$ cat config.mk
export PLATFORM = ihp-sg13g2
export DESIGN_NAME = ram_sample_streamer
export DESIGN_NICKNAME = d
export VERILOG_FILES = /design/src/rtl/streamer_pkg.sv /design/src/rtl/stream_skid_fifo.sv /design/src/rtl/ram_sample_streamer.sv
export SDC_FILE = /design/constraint.sdc
export NUM_CORES = 1
export LEC_CHECK = 0
export ABC_AREA = 1
export BUFFER_PORTS_ARGS = -buffer_cell sg13g2_buf_4
export CAP_MARGIN = 20
export CORE_MARGIN = 24
export CORE_UTILIZATION = 54
export CTS_BUF_LIST = sg13g2_buf_4
export CTS_CLUSTER_DIAMETER = 200
export DETAILED_ROUTE_END_ITERATION = 7
export PLACE_DENSITY = 0.78
export SYNTH_ARGS = -nofsm -noshare
export SYNTH_HDL_FRONTEND = slang
export SYNTH_SLANG_ARGS = --single-unit
$ cat constraint.sdc
create_clock -name clk -period 3.45 [get_ports clk]
set_input_delay 0.345 -clock clk [delete_from_list [all_inputs] [get_ports clk]]
set_output_delay 0.345 -clock clk [all_outputs]
set_load 0.05 [all_outputs]
$ cat src/rtl/streamer_pkg.sv
// Shared types and sample encoding for the RAM sample replay stages.
// Samples are 1-bit captures mapped to signed +1 / -1 at the consumer's width.
package streamer_pkg;

  typedef enum logic [1:0] {
    IDLE,
    RUN,
    DRAIN
  } state_t;

  // Truncating either constant to any width >= 2 keeps its signed meaning.
  localparam logic [31:0] SAMPLE_POS = 32'h0000_0001;
  localparam logic [31:0] SAMPLE_NEG = 32'hFFFF_FFFF;

  function automatic logic [31:0] bit_to_sample(input logic b);
    return b ? SAMPLE_POS : SAMPLE_NEG;
  endfunction

endpackage

$ cat src/rtl/stream_skid_fifo.sv
// Two-entry FIFO used to absorb registered-RAM read latency under backpressure.
// Head data comes straight from storage registers, so dout_o has no path from pop_i.
module stream_skid_fifo #(
  parameter int W = 2
) (
  input  logic         clk,
  input  logic         rst,
  input  logic         push_i,
  input  logic [W-1:0] din_i,
  input  logic         pop_i,
  output logic [W-1:0] dout_o,
  output logic         full_o,
  output logic         empty_o,
  output logic [1:0]   count_o
);

  logic [W-1:0] mem_q [2];
  logic         wr_ptr_q;
  logic         rd_ptr_q;
  logic [1:0]   count_q;
  logic         do_push;
  logic         do_pop;

  assign full_o  = (count_q == 2'd2);
  assign empty_o = (count_q == 2'd0);
  assign count_o = count_q;
  assign dout_o  = mem_q[rd_ptr_q];
  assign do_push = push_i && !full_o;
  assign do_pop  = pop_i && !empty_o;

  always_ff @(posedge clk or posedge rst) begin
    if (rst) begin
      mem_q[0] <= '0;
      mem_q[1] <= '0;
      wr_ptr_q <= 1'b0;
      rd_ptr_q <= 1'b0;
      count_q  <= 2'd0;
    end else begin
      if (do_push) begin
        mem_q[wr_ptr_q] <= din_i;
        wr_ptr_q        <= ~wr_ptr_q;
      end
      if (do_pop) rd_ptr_q <= ~rd_ptr_q;
      case ({do_push, do_pop})
        2'b10:   count_q <= count_q + 2'd1;
        2'b01:   count_q <= count_q - 2'd1;
        default: count_q <= count_q;
      endcase
    end
  end

endmodule

$ cat src/rtl/ram_sample_streamer.sv
// Replays a 1-bit sample RAM as a backpressured signed +/-1 stream with loop and end-of-pass marker.
// Define STREAMER_STALL_CNT_EN to add the saturating stall_count output.
//
//   state | meaning
//   IDLE  | waiting for start, no reads issued
//   RUN   | issuing reads while FIFO + in-flight has room
//   DRAIN | no new reads; emptying in-flight read and FIFO
module ram_sample_streamer
  import streamer_pkg::*;
#(
  parameter int ADDR_W = 25,
  parameter int DEPTH  = 16000000,
  parameter int OUT_W  = 4
) (
  input  logic              clk,
  input  logic              rst,
  input  logic              start,
  input  logic              stop,
  input  logic              loop_en,
  output logic [ADDR_W-1:0] ram_addr,
  input  logic              ram_data,
  output logic              m_valid,
  input  logic              m_ready,
  output logic [OUT_W-1:0]  m_data,
  output logic              m_last,
  output logic              busy,
  output logic              done,
  output logic [ADDR_W-1:0] sample_count
`ifdef STREAMER_STALL_CNT_EN
  ,
  output logic [31:0]       stall_count
`endif
);

  localparam logic [ADDR_W-1:0] LAST_ADDR = ADDR_W'(DEPTH - 1);

  state_t            state_q, state_d;
  logic [ADDR_W-1:0] ptr_q, ptr_d;
  logic [ADDR_W-1:0] addr_q;
  logic [ADDR_W-1:0] cnt_q;
  logic              inflight_q;
  logic              tag_q;
  logic              eop_q, eop_d;
  logic              issue;
  logic              hs;
  logic              start_ok;
  logic [1:0]        fifo_head;
  logic              fifo_full;
  logic              fifo_empty;
  logic [1:0]        fifo_count;
  logic [2:0]        occ;

  stream_skid_fifo #(.W(2)) u_fifo (
    .clk     (clk),
    .rst     (rst),
    .push_i  (inflight_q),
    .din_i   ({ram_data, tag_q}),
    .pop_i   (hs),
    .dout_o  (fifo_head),
    .full_o  (fifo_full),
    .empty_o (fifo_empty),
    .count_o (fifo_count)
  );

  assign hs       = m_valid && m_ready;
  assign occ      = {1'b0, fifo_count} + {2'b00, inflight_q};
  assign start_ok = (state_q == IDLE) && start && !stop;

  always_comb begin
    state_d = state_q;
    ptr_d   = ptr_q;
    eop_d   = eop_q;
    issue   = 1'b0;
    done    = 1'b0;
    case (state_q)
      IDLE: begin
        if (start_ok) begin
          state_d = RUN;
          ptr_d   = '0;
          eop_d   = 1'b0;
        end
      end
      RUN: begin
        if (stop) begin
          state_d = DRAIN;
        // a same-cycle pop frees the slot the new read will land in
        end else if (hs || (!fifo_full && (occ < 3'd2))) begin
          issue = 1'b1;
          if (ptr_q == LAST_ADDR) begin
            ptr_d = '0;
            if (!loop_en) begin
              state_d = DRAIN;
              eop_d   = 1'b1;
            end
          end else begin
            ptr_d = ptr_q + ADDR_W'(1);
          end
        end
      end
      DRAIN: begin
        if (!inflight_q && fifo_empty) begin
          state_d = IDLE;
          done    = eop_q;
        end
      end
      default: state_d = IDLE;
    endcase
  end

  always_ff @(posedge clk or posedge rst) begin
    if (rst) begin
      state_q    <= IDLE;
      ptr_q      <= '0;
      addr_q     <= '0;
      inflight_q <= 1'b0;
      tag_q      <= 1'b0;
      eop_q      <= 1'b0;
      cnt_q      <= '0;
    end else begin
      state_q    <= state_d;
      ptr_q      <= ptr_d;
      eop_q      <= eop_d;
      inflight_q <= issue;
      tag_q      <= issue && (ptr_q == LAST_ADDR);
      if (issue) addr_q <= ptr_q;
      if (start_ok) cnt_q <= '0;
      else if (hs) cnt_q <= (cnt_q == LAST_ADDR) ? '0 : cnt_q + ADDR_W'(1);
    end
  end

  assign ram_addr     = issue ? ptr_q : addr_q;
  assign m_valid      = !fifo_empty;
  assign m_data       = fifo_empty ? '0 : OUT_W'(bit_to_sample(fifo_head[1]));
  assign m_last       = !fifo_empty && fifo_head[0];
  assign busy         = (state_q != IDLE);
  assign sample_count = cnt_q;

`ifdef STREAMER_STALL_CNT_EN
  logic [31:0] stall_q;

  always_ff @(posedge clk or posedge rst) begin
    if (rst) stall_q <= '0;
    else if (start_ok) stall_q <= '0;
    else if (m_valid && !m_ready && (stall_q != 32'hFFFF_FFFF)) stall_q <= stall_q + 32'd1;
  end

  assign stall_count = stall_q;
`endif

endmodule

==> run_results.csv, run 1 <==
group,metric,value,unit
status,outcome,"finished, violations left",
status,violations,"max-fanout violations",
worst_setup_path,critPathTopFamily,"buffers and inverters",
synth,syn-num-nets,494,
die,std_cell_rows,30,
global_route,antenna_found_initial,0,
die,die_area,27800,um^2
worst_setup_path,crit_path_end_kind,"output port",
sta,tightest_slew,0.403,ns
worst_setup_path,crit_top_cell,"buf_1",
sta,drv_fanout,1,
power_and_ir_drop,p_leak,328,nW
layout,n_fill_cell,677,
detailed_routing,route.detailed.wl_per_inst,23.3,um
power_and_ir_drop,power,2.67,mW
worst_setup_path,setup.worst_path.class,"reg -> out",
clocking,cts_setup_buffers,0,
detailed_routing,vias,3545,
synth,synth_most_common_cell,"dfrbpq_1",
worst_setup_path,required,3.11,ns
synth,synth_ff_type,"dfrbpq_1",
detailed_routing,vias_per_cell,5.98,
clocking,cts-root-buf,"buf_4",
job,drv_cap,0,
power_and_ir_drop,powerDensity,299,nW/um^2
place,dp_hpwl,11.0,mm
sta,final-hold-violation-count,0,
clocking,clock_latency,0.29,ns
sta,tns,0,ns
clocking,ctsHtreeMaxLevel,4,
layout,num_antenna_cells,0,
detailed_routing,remaining_drc_errors,0,
global_route,grt_pass1_wl,22.8,mm
place,io_buffers,64,
synth,syn_inst,487,
hold_path,hold_path.class,"in -> reg",
synth,ys_top_cells_by_count,"88 x dfrbpq_1, 77 x nand2_1, 66 x inv_1",
sta,min_period_over_period,62.6,%
sta,maxSlewViolCount,0,
hold_path,holdPathStages,3,
worst_setup_path,path_depth,11,
worst_setup_path,cp_max_fo,8,
synth,synth.area.top_cells,"dfrbpq_1 57%, nand2_1 7.3%, nor2_1 5.2%",
worst_setup_path,r2r_cells,7,
layout,finalNonFillerCells,593,
sta,setup_viol,0,
die,die_w,167,um
detailed_routing,drt_iter0_drc,226,
worst_setup_path,cpPeakStageDelay,0.22,ns
worst_setup_path,critPathBufInv,6,
sta,grt_setup_unrepaired,"no",
worst_setup_path,cp_slowest_cell,"mux2_1",
worst_setup_path,crit_arrival,1.82,ns
die,core,13400,um^2
die,ios,65,
die,die_h,167,um
clocking,clock_sinks,88,
die,nWellTaps,0,
global_route,grt_pass1_vias,3629,
clocking,cts_buffers,17,
synth,synth_cell_type_count,28,
worst_setup_path,crit_chain,"inv_2 -> nor2_2 -> nand3_1 -> nand2_2 -> inv_2 -> nand2_1 -> buf_1 -> buf_1 -> buf_1 -> mux2_1 -> buf_4",
layout,final_util,66.4,%
detailed_routing,dr.pass1.iters,4,
synth,syn_avg_cell_area,15.6,um^2
power_and_ir_drop,vdd_drop_max,6030,uV
synth,ys_seq_elements,88,
sta,finClkSkew,0.00921,ns
sta,finalCriticalPeriod,2.16,ns
sta,whs,0.247,ns
clocking,tritoncts,"built",
synth,ys_warn_count,1,
worst_setup_path,crit_path_start_kind,"flop",
clocking,path_clk_slew,0.04,ns
clocking,cts_resized,0,
sta,relSlewSlack,83.9,%
detailed_routing,drtAntennaViolNets,0,
synth,seq_area_frac_synth,56.7,%
clocking,ctsLongestPathBuffers,2,
global_route,grtUsageTotal,7.01,%
layout,syn2layout_area_growth,17.4,%
sta,fmax,0.463,GHz
detailed_routing,routed_wl,13.8,mm
global_route,grt_max_degree,17,
layout,final_nets,594,
global_route,overflow,0,
layout,drive_gt1_share,17.9,%
clocking,cts-hold-fix-buffers,0,
synth,netlist_area,7600,um^2
place,dp.cells,568,
die,start_util,56.6,%
place,place_congestion,0.493,
synth,synth_top_area_share,56.7,%
synth,synth_top_area_cell,"dfrbpq_1",
-- layer usage --
layer	routed length [um]	up-vias	global-route usage, %	share of wire, %
Metal2	7720	1616	18.6	56
Metal1	-	1858	-	-
Metal5	0	-	0	0
Metal4	379	0	0	2.7
Metal3	5720	71	10.3	41
-- state kept, by name, indices dropped and copies added (netlist names) --
name / flops
sample_count: 25
inflight_q: 1
ptr_q: 25
u_fifo.wr_ptr_q: 1
u_fifo.rd_ptr_q: 1
tag_q: 1
addr_q: 25
state_q: 2
u_fifo.count_o: 2
u_fifo.mem_q: 4
eop_q: 1
-- path summary, 6_finish.rpt --
kind / startpoint / slack, ns / to
min in group asynchronous: rst / 0.38 / state_q[0]$_DFFE_PP0P_
hold / removal: ram_data / 0.25 / u_fifo.mem_q[3]$_DFFE_PP0P_
setup reg to reg: ptr_q[7]$_DFFE_PP0P_ / 1.89 / ptr_q[21]$_DFFE_PP0P_
max in group asynchronous: rst / 2.23 / ptr_q[8]$_DFFE_PP0P_
hold reg to reg: u_fifo.wr_ptr_q$_DFFE_PP0P_ / 0.30 / u_fifo.wr_ptr_q$_DFFE_PP0P_
setup / recovery: state_q[0]$_DFFE_PP0P_ / 1.29 / ram_addr[6]
-- logic make-up (layout without fill, tap and decap cells) --
family / count (synthesis) / count (layout) / share of synthesized area, %
flops: 88 / 88 / 56.7
compound gates: 77 / 77 / 9.38
mux: 5 / 5 / 1.19
simple gates: 227 / 227 / 25.2
buf+inv: 87 / 193 / 6.99
xor+xnor: 3 / 3 / 0.573
-- cell usage in the layout (no fill, tap or decap) --
master    synthesis  routed
nor3_1           33      33
nor2b_1           9       9
o21ai_1          43      43
nor2b_2           2       2
nand2_1          77      77
nor2_2            3       3
xnor2_1           2       2
nand4_1          10      10
buf_4             1      81
dfrbpq_1         88      88
inv_2             7       7
a22oi_1           2       2
buf_1             7      30
and3_1            2       2
nor2_1           55      55
nand3_1          18      18
nand3b_1          1       1
nor3_2            5       5
nor4_1            2       2
a21o_1            3       3
mux2_1            5       5
inv_4             1       1
nand2b_1          3       3
xor2_1            1       1
nand2_2           7       7
inv_1            66      74
a21oi_1          29      29
-- per-stage QoR --
stage          area [um^2]  setup slack, ns
2_1_floorplan         7600             1.38
3_3_place_gp          8640             1.51
3_5_place_dp          8640             1.44
4_1_cts               8930             1.26
5_1_grt               8930             1.06
6_report              8930             1.29
-- cell type report --
type	instances	area [um^2]	share of cell area, %
timing repair buffer	94	1150	12.8
multi-input combinational	312	2760	30.9
clock inverter	8	43.5	0.488
inverter	74	421	4.71
clock buffer	17	247	2.76
sequential	88	4310	48.3
-- worst reg2reg max path: cells and delay by family, from the launching register on --
family | cells | stage delay, ns
and+or+nand+nor | 7 | 1.22
DFF | 1 | 0.23
-- power by group --
group	switching (mW)	total [mW]	internal (mW)
registers	0.0503	1.62	1.57
clock network	0.227	0.414	0.187
logic	0.434	0.640	0.206
Note: power is estimated with default switching activity, not from simulation.
==> run 2, diff against run 1 <==
--- a/config.mk
+++ b/config.mk
@@ -9,11 +9,11 @@
 export BUFFER_PORTS_ARGS = -buffer_cell sg13g2_buf_4
 export CAP_MARGIN = 20
 export CORE_MARGIN = 24
-export CORE_UTILIZATION = 54
+export CORE_UTILIZATION = 52
 export CTS_BUF_LIST = sg13g2_buf_4
 export CTS_CLUSTER_DIAMETER = 200
 export DETAILED_ROUTE_END_ITERATION = 7
-export PLACE_DENSITY = 0.78
+export PLACE_DENSITY = 0.79
 export SYNTH_ARGS = -nofsm -noshare
 export SYNTH_HDL_FRONTEND = slang
 export SYNTH_SLANG_ARGS = --single-unit
==> constraint.sdc (replaced) <==
create_clock -name clk -period 1.94 [get_ports clk]
set_input_delay 0.194 -clock clk [delete_from_list [all_inputs] [get_ports clk]]
set_output_delay 0.194 -clock clk [all_outputs]
set_load 0.05 [all_outputs]
==> run 2 against run 1 <==
  * The flow still finishes with violations (max-fanout violations)
  * First-iteration DRC count increased by 7.1%
  * Hold slack got worse by 0.13 ns
  * Wire length down 0.60%
  * Register-to-register slack got worse by 1.5 ns
  * Design area grew 0.75%
  * Non-clock buffer count rose by 3
  * Die area increased by 2.7%
  * Sequential share of layout area decreased by 0.36 points
  * Flip-flop and latch count unchanged
  * Clock skew is 0.0036 ns lower
  * Global-route usage shrank 0.28 points
==> run_results.csv, run 2 (synthesis gave the netlist of run 1 again) <==
group,metric,value,unit
die,core,14100,um^2
place,dp_hpwl,11.0,mm
global_route,grt_max_degree,17,
detailed_routing,remaining_drc_errors,0,
layout,syn2layout_area_growth,18.3,%
layout,num_antenna_cells,0,
detailed_routing,drt_iter0_drc,242,
sta,fmax,0.571,GHz
clocking,tritoncts,"built",
sta,finClkSkew,0.00565,ns
place,place_area,8690,um^2
place,dp.cells,570,
layout,n_fill_cell,726,
sta,final-hold-violation-count,0,
detailed_routing,drt-metal2-wl,7.37,mm
worst_setup_path,setup.worst_path.class,"reg -> out",
worst_setup_path,required,1.75,ns
clocking,ctsLongestPathBuffers,2,
sta,tightest_slew,0.258,ns
clocking,clock_latency,0.28,ns
worst_setup_path,crit_path_start_kind,"flop",
status,violations,"max-fanout violations",
clocking,clock_sinks,88,
clocking,cts-root-buf,"buf_4",
detailed_routing,drtAntennaViolNets,0,
worst_setup_path,crit_path_end_kind,"output port",
hold_path,hold_path.class,"in -> reg",
detailed_routing,wl_metal4,424,um
die,ios,65,
detailed_routing,route.detailed.wl_per_inst,23.0,um
layout,finalNonFillerCells,596,
global_route,overflow,0,
sta,tns,0,ns
clocking,cts_buffers,17,
detailed_routing,dr.pass1.iters,4,
global_route,grt_pass1_wl,22.5,mm
die,die_area,28500,um^2
sta,min_period_over_period,90.3,%
power_and_ir_drop,power,4.74,mW
global_route,grt_pass1_vias,3599,
layout,drive_gt1_share,19.1,%
detailed_routing,metal3WireLength,5.94,mm
layout,layout_commonest_cell,"dfrbpq_1",
status,outcome,"finished, violations left",
layout,final_nets,597,
worst_setup_path,cp_max_fo,8,
place,place_congestion,0.511,
detailed_routing,routed_wl,13.7,mm
die,die_w,169,um
sta,relSlewSlack,89.7,%
detailed_routing,vias,3513,
sta,setup_viol,0,
sta,grt_setup_unrepaired,"no",
sta,drv_fanout,1,
place,io_buffers,64,
job,drv_cap,0,
clocking,path_clk_slew,0.05,ns
worst_setup_path,crit_arrival,1.56,ns
die,std_cell_rows,31,
sta,maxSlewViolCount,0,
layout,final_area,9000,um^2
global_route,grtUsageTotal,6.73,%
power_and_ir_drop,powerDensity,527,nW/um^2
power_and_ir_drop,vdd_drop_max,7980,uV
sta,finalCriticalPeriod,1.75,ns
clocking,ctsHtreeMaxLevel,4,
die,start_util,53.9,%
power_and_ir_drop,p_leak,369,nW
global_route,antenna_found_initial,0,
die,nWellTaps,0,
detailed_routing,vias_per_cell,5.89,
layout,layout_common_cells,"88 x dfrbpq_1, 81 x buf_4, 76 x nand2_1",
worst_setup_path,reg2reg_slack,0.42,ns
die,die_h,169,um
-- run 2: cell types whose count changed in the layout (fill, tap and decap cells not counted) --
cell / delta
nand2_1: -1
buf_8: +2
buf_2: +5
buf_1: -4
nand2_2: +1
-- run 2: stage by stage --
| stage | hold WS, ns | utilization [%] | setup slack [ns] |
|---|---|---|---|
| floorplan | 0.262 | - | 0.0167 |
| global placement | 0.275 | 61.6 | 0.448 |
| detailed placement | 0.277 | 61.6 | 0.362 |
| CTS | 0.0947 | 63.6 | 0.0917 |
| global route | 0.0916 | 63.7 | 0.00638 |
| finish | 0.115 | 63.7 | 0.189 |
-- run 2: final timing paths --
kind                                        startpoint                            to  depth (start not counted)
setup / recovery                state_q[1]$_DFFE_PP0P_                  ram_addr[14]                         10
hold / removal                                ram_data   u_fifo.mem_q[1]$_DFFE_PP0P_                          3
setup reg to reg                state_q[1]$_DFFE_PP0P_  sample_count[18]$_DFFE_PP0P_                         10
hold reg to reg            u_fifo.wr_ptr_q$_DFFE_PP0P_   u_fifo.wr_ptr_q$_DFFE_PP0P_                          1
max in group asynchronous                          rst         ptr_q[23]$_DFFE_PP0P_                          4
min in group asynchronous                          rst           addr_q[7]$_DFF_PP0_                          2
-- run 2: area by class of cell --
class                      count  area, um^2  area share (%)
clock inverter                 8        43.5           0.484
multi-input combinational    312        2770            30.7
inverter                      74         421            4.68
timing repair buffer          97        1210            13.5
clock buffer                  17         247            2.74
sequential                    88        4310            47.9
-- run 2: layer usage --
layer   part of all wire (%)  vias to the layer above  GRT usage [%]
Metal5                     0                        -              0
Metal1                     -                     1855              -
Metal3                    43                       76           10.4
Metal2                    54                     1582           17.3
Metal4                   3.1                        0              0
-- run 2: what timing repair did --
| action | 4_1_cts | 5_1_grt |
|---|---|---|
| endpoints found under the setup margin | 0 | 12 |
| gates resized for setup | 0 | 2 |
| hold buffers | 0 | 0 |
| setup buffers | 0 | 1 |
-- run 2: power by group --
part	switching [mW]	internal [mW]
clock	0.390	0.332
combinational	0.766	0.377
sequential	0.0844	2.79
-- run 2: worst max-delay path: stages, from the launching register on --
cell      delay [ns]
dfrbpq_1        0.21
inv_1           0.07
nand4_1         0.15
nand2_1         0.07
nand2_2         0.06
inv_2           0.05
nand2_2         0.08
buf_8           0.10
buf_1           0.14
o21ai_1         0.17
buf_4           0.17
==> run 3, diff against run 2 <==
--- a/config.mk
+++ b/config.mk
@@ -8,12 +8,14 @@
 export ABC_AREA = 1
 export BUFFER_PORTS_ARGS = -buffer_cell sg13g2_buf_4
 export CAP_MARGIN = 20
-export CORE_MARGIN = 24
-export CORE_UTILIZATION = 52
+export CELL_PAD_IN_SITES_DETAIL_PLACEMENT = 0
+export CELL_PAD_IN_SITES_GLOBAL_PLACEMENT = 1
+export CORE_MARGIN = 22
+export CORE_UTILIZATION = 42
 export CTS_BUF_LIST = sg13g2_buf_4
 export CTS_CLUSTER_DIAMETER = 200
 export DETAILED_ROUTE_END_ITERATION = 7
-export PLACE_DENSITY = 0.79
+export PLACE_DENSITY_LB_ADDON = 0.1
 export SYNTH_ARGS = -nofsm -noshare
 export SYNTH_HDL_FRONTEND = slang
 export SYNTH_SLANG_ARGS = --single-unit
==> run 3 against run 2 <==
  * The flow still finishes with violations (max-fanout violations)
  * Cell count increased by 0.67%
  * Clock power is 3.0% higher
  * Flip-flop and latch count unchanged
  * Non-clock buffer count is 4 higher
  * Die area rose by 12%
  * Register-to-register slack is essentially flat
  * Fmax increased by 1.5%
  * Worst setup slack better by 0.026 ns
  * Global-route usage down 0.29 points
  * Critical path type unchanged
  * Largest power group unchanged
==> run_results.csv, run 3 (synthesis gave the netlist of run 1 again) <==
group,metric,value,unit
worst_setup_path,rr_endpoint,"sample_count[21]$_DFFE_PP0P_",
detailed_routing,remaining_drc_errors,0,
global_route,grtUsageTotal,6.45,%
sta,drv_fanout,1,
hold_path,hold_path.class,"in -> reg",
sta,relSlewSlack,89.7,%
detailed_routing,dr.pass1.iters,4,
status,outcome,"finished, violations left",
status,violations,"max-fanout violations",
detailed_routing,drt_iter0_drc,140,
clocking,clock_latency,0.29,ns
layout,finalNonFillerCells,600,
power_and_ir_drop,switching_share,26.6,%
worst_setup_path,cp-startpoint,"state_q[1]$_DFFE_PP0P_",
die,die_h,179,um
die,std_cell_rows,35,
die,core,17800,um^2
layout,syn2layout_area_growth,18.5,%
place,dp_hpwl,11.5,mm
worst_setup_path,reg2reg_from,"state_q[1]$_DFFE_PP0P_",
worst_setup_path,r2r_cells,11,
clocking,clock_sinks,88,
worst_setup_path,required,1.75,ns
worst_setup_path,cp_max_fo,7,
worst_setup_path,crit_chain,"inv_1 -> nand4_1 -> nand2_1 -> nand2_2 -> inv_2 -> nand2_2 -> buf_8 -> buf_2 -> o21ai_1 -> buf_4",
place,io_buffers,64,
die,start_util,42.8,%
layout,drive_gt1_share,19.0,%
power_and_ir_drop,switchingPower,1.27,mW
clocking,ctsHtreeMaxLevel,4,
worst_setup_path,setup.worst_path.class,"reg -> out",
die,ios,65,
job,drv_cap,0,
global_route,grt_max_degree,17,
detailed_routing,vias,3410,
power_and_ir_drop,p_leak,586,nW
clocking,path_clk_slew,0.05,ns
die,nWellTaps,0,
sta,fmax,0.579,GHz
power_and_ir_drop,vdd_drop_max,15300,uV
layout,num_antenna_cells,0,
sta,maxSlewViolCount,0,
worst_setup_path,crit_path_start_kind,"flop",
worst_setup_path,crit_path_end,"ram_addr[19]",
worst_setup_path,cp_slowest_cell,"dfrbpq_1",
sta,min_period_over_period,89.0,%
power_and_ir_drop,clkPwrFrac,15.6,%
hold_path,hp-start,"ram_data",
power_and_ir_drop,power_frac_comb,24.3,%
detailed_routing,drtAntennaViolNets,0,
sta,tns,0,ns
sta,setup_viol,0,
detailed_routing,vias_per_cell,5.68,
layout,layout_common_cells,"88 x dfrbpq_1, 81 x buf_4, 76 x nand2_1",
global_route,overflow,0,
power_and_ir_drop,p_int,3.50,mW
die,die_w,179,um
detailed_routing,route.detailed.wl_per_inst,24.3,um
clocking,cts-root-buf,"buf_4",
worst_setup_path,crit_top_cell,"nand2_2",
worst_setup_path,crit_arrival,1.53,ns
clocking,ctsLongestPathBuffers,2,
clocking,tritoncts,"built",
clocking,cts-hold-fix-buffers,0,
place,dp.cells,570,
worst_setup_path,cpPeakStageDelay,0.20,ns
global_route,grt_pass1_wl,23.3,mm
sta,final-hold-violation-count,0,
clocking,cts_buffers,17,
sta,finalCriticalPeriod,1.73,ns
sta,finClkSkew,0.00894,ns
layout,final_nets,601,
detailed_routing,routed_wl,14.6,mm
worst_setup_path,reg2reg_slack,0.41,ns
sta,grt_setup_unrepaired,"no",
worst_setup_path,crit_path_end_kind,"output port",
power_and_ir_drop,pwr-share-seq,60.1,%
sta,tightest_slew,0.257,ns
layout,layout_commonest_cell,"dfrbpq_1",
die,die_area,31900,um^2
power_and_ir_drop,powerDensity,529,nW/um^2
global_route,antenna_found_initial,0,
place,place_congestion,0.494,
global_route,grt_pass1_vias,3600,
[run 3: worst min-delay path by stage]
stage,end,slack (ns),cells past startpoint
3_3_place_gp,u_fifo.wr_ptr_q$_DFFE_PP0P_,0.28,1
6_report,u_fifo.mem_q[1]$_DFFE_PP0P_,0.10,3
3_5_place_dp,u_fifo.wr_ptr_q$_DFFE_PP0P_,0.28,1
2_1_floorplan,ptr_q[9]$_DFFE_PP0P_,0.26,1
5_1_grt,u_fifo.mem_q[1]$_DFFE_PP0P_,0.07,3
4_1_cts,u_fifo.count_o[0]$_DFFE_PP0P_,0.09,3
[run 3: power groups by stage]
stage	combinational, mW	sequential (mW)	clock (mW)
6_report	1.16	2.87	0.744
5_1_grt	1.27	2.88	0.837
4_1_cts	1.17	2.87	0.773
3_5_place_dp	1.17	2.90	0
3_3_place_gp	1.15	2.90	0
2_1_floorplan	0.704	2.94	0
[run 3: stage by stage]
step	power, mW	worst slack [ns]	hold slack, ns	util, %	instance area, um^2
after floorplan	3.65	0.0167	0.262	-	7600
after global placement	4.05	0.319	0.276	48.7	8670
after detailed placement	4.07	0.263	0.277	48.7	8670
after CTS	4.81	0.0308	0.0947	50.4	8960
after global routing	4.99	0.00914	0.0698	50.7	9010
final	4.77	0.214	0.105	50.7	9010
[run 3: per-layer routing]
layer,GRT usage [%],wire length (um)
Metal2,16.2,7900
Metal3,10.1,6480
Metal4,0.174,220
Metal5,0,0
[run 3: what timing repair did]
action | 4_1_cts | 5_1_grt
gates resized for setup | 1 | 0
setup buffers | 0 | 5
pin swaps | 0 | 1
setup endpoints to repair | 18 | 25
[run 3: worst max-delay path: cells and delay by family, from the launching register on]
kind	cells	cell delay (ns)
buffers and inverters	5	0.51
AND/OR/NAND/NOR	4	0.39
flip-flops	1	0.20
AO/OA/AOI/OAI	1	0.15
[run 3: cell type report]
| cell class | instances | area, um^2 |
|---|---|---|
| Timing Repair Buffer | 101 | 1220 |
| Clock inverter | 8 | 43.5 |
| Clock buffer | 17 | 247 |
| Multi-Input combinational cell | 312 | 2770 |
| Sequential cell | 88 | 4310 |
| Fill cell | 1063 | 8770 |
| Inverter | 74 | 421 |
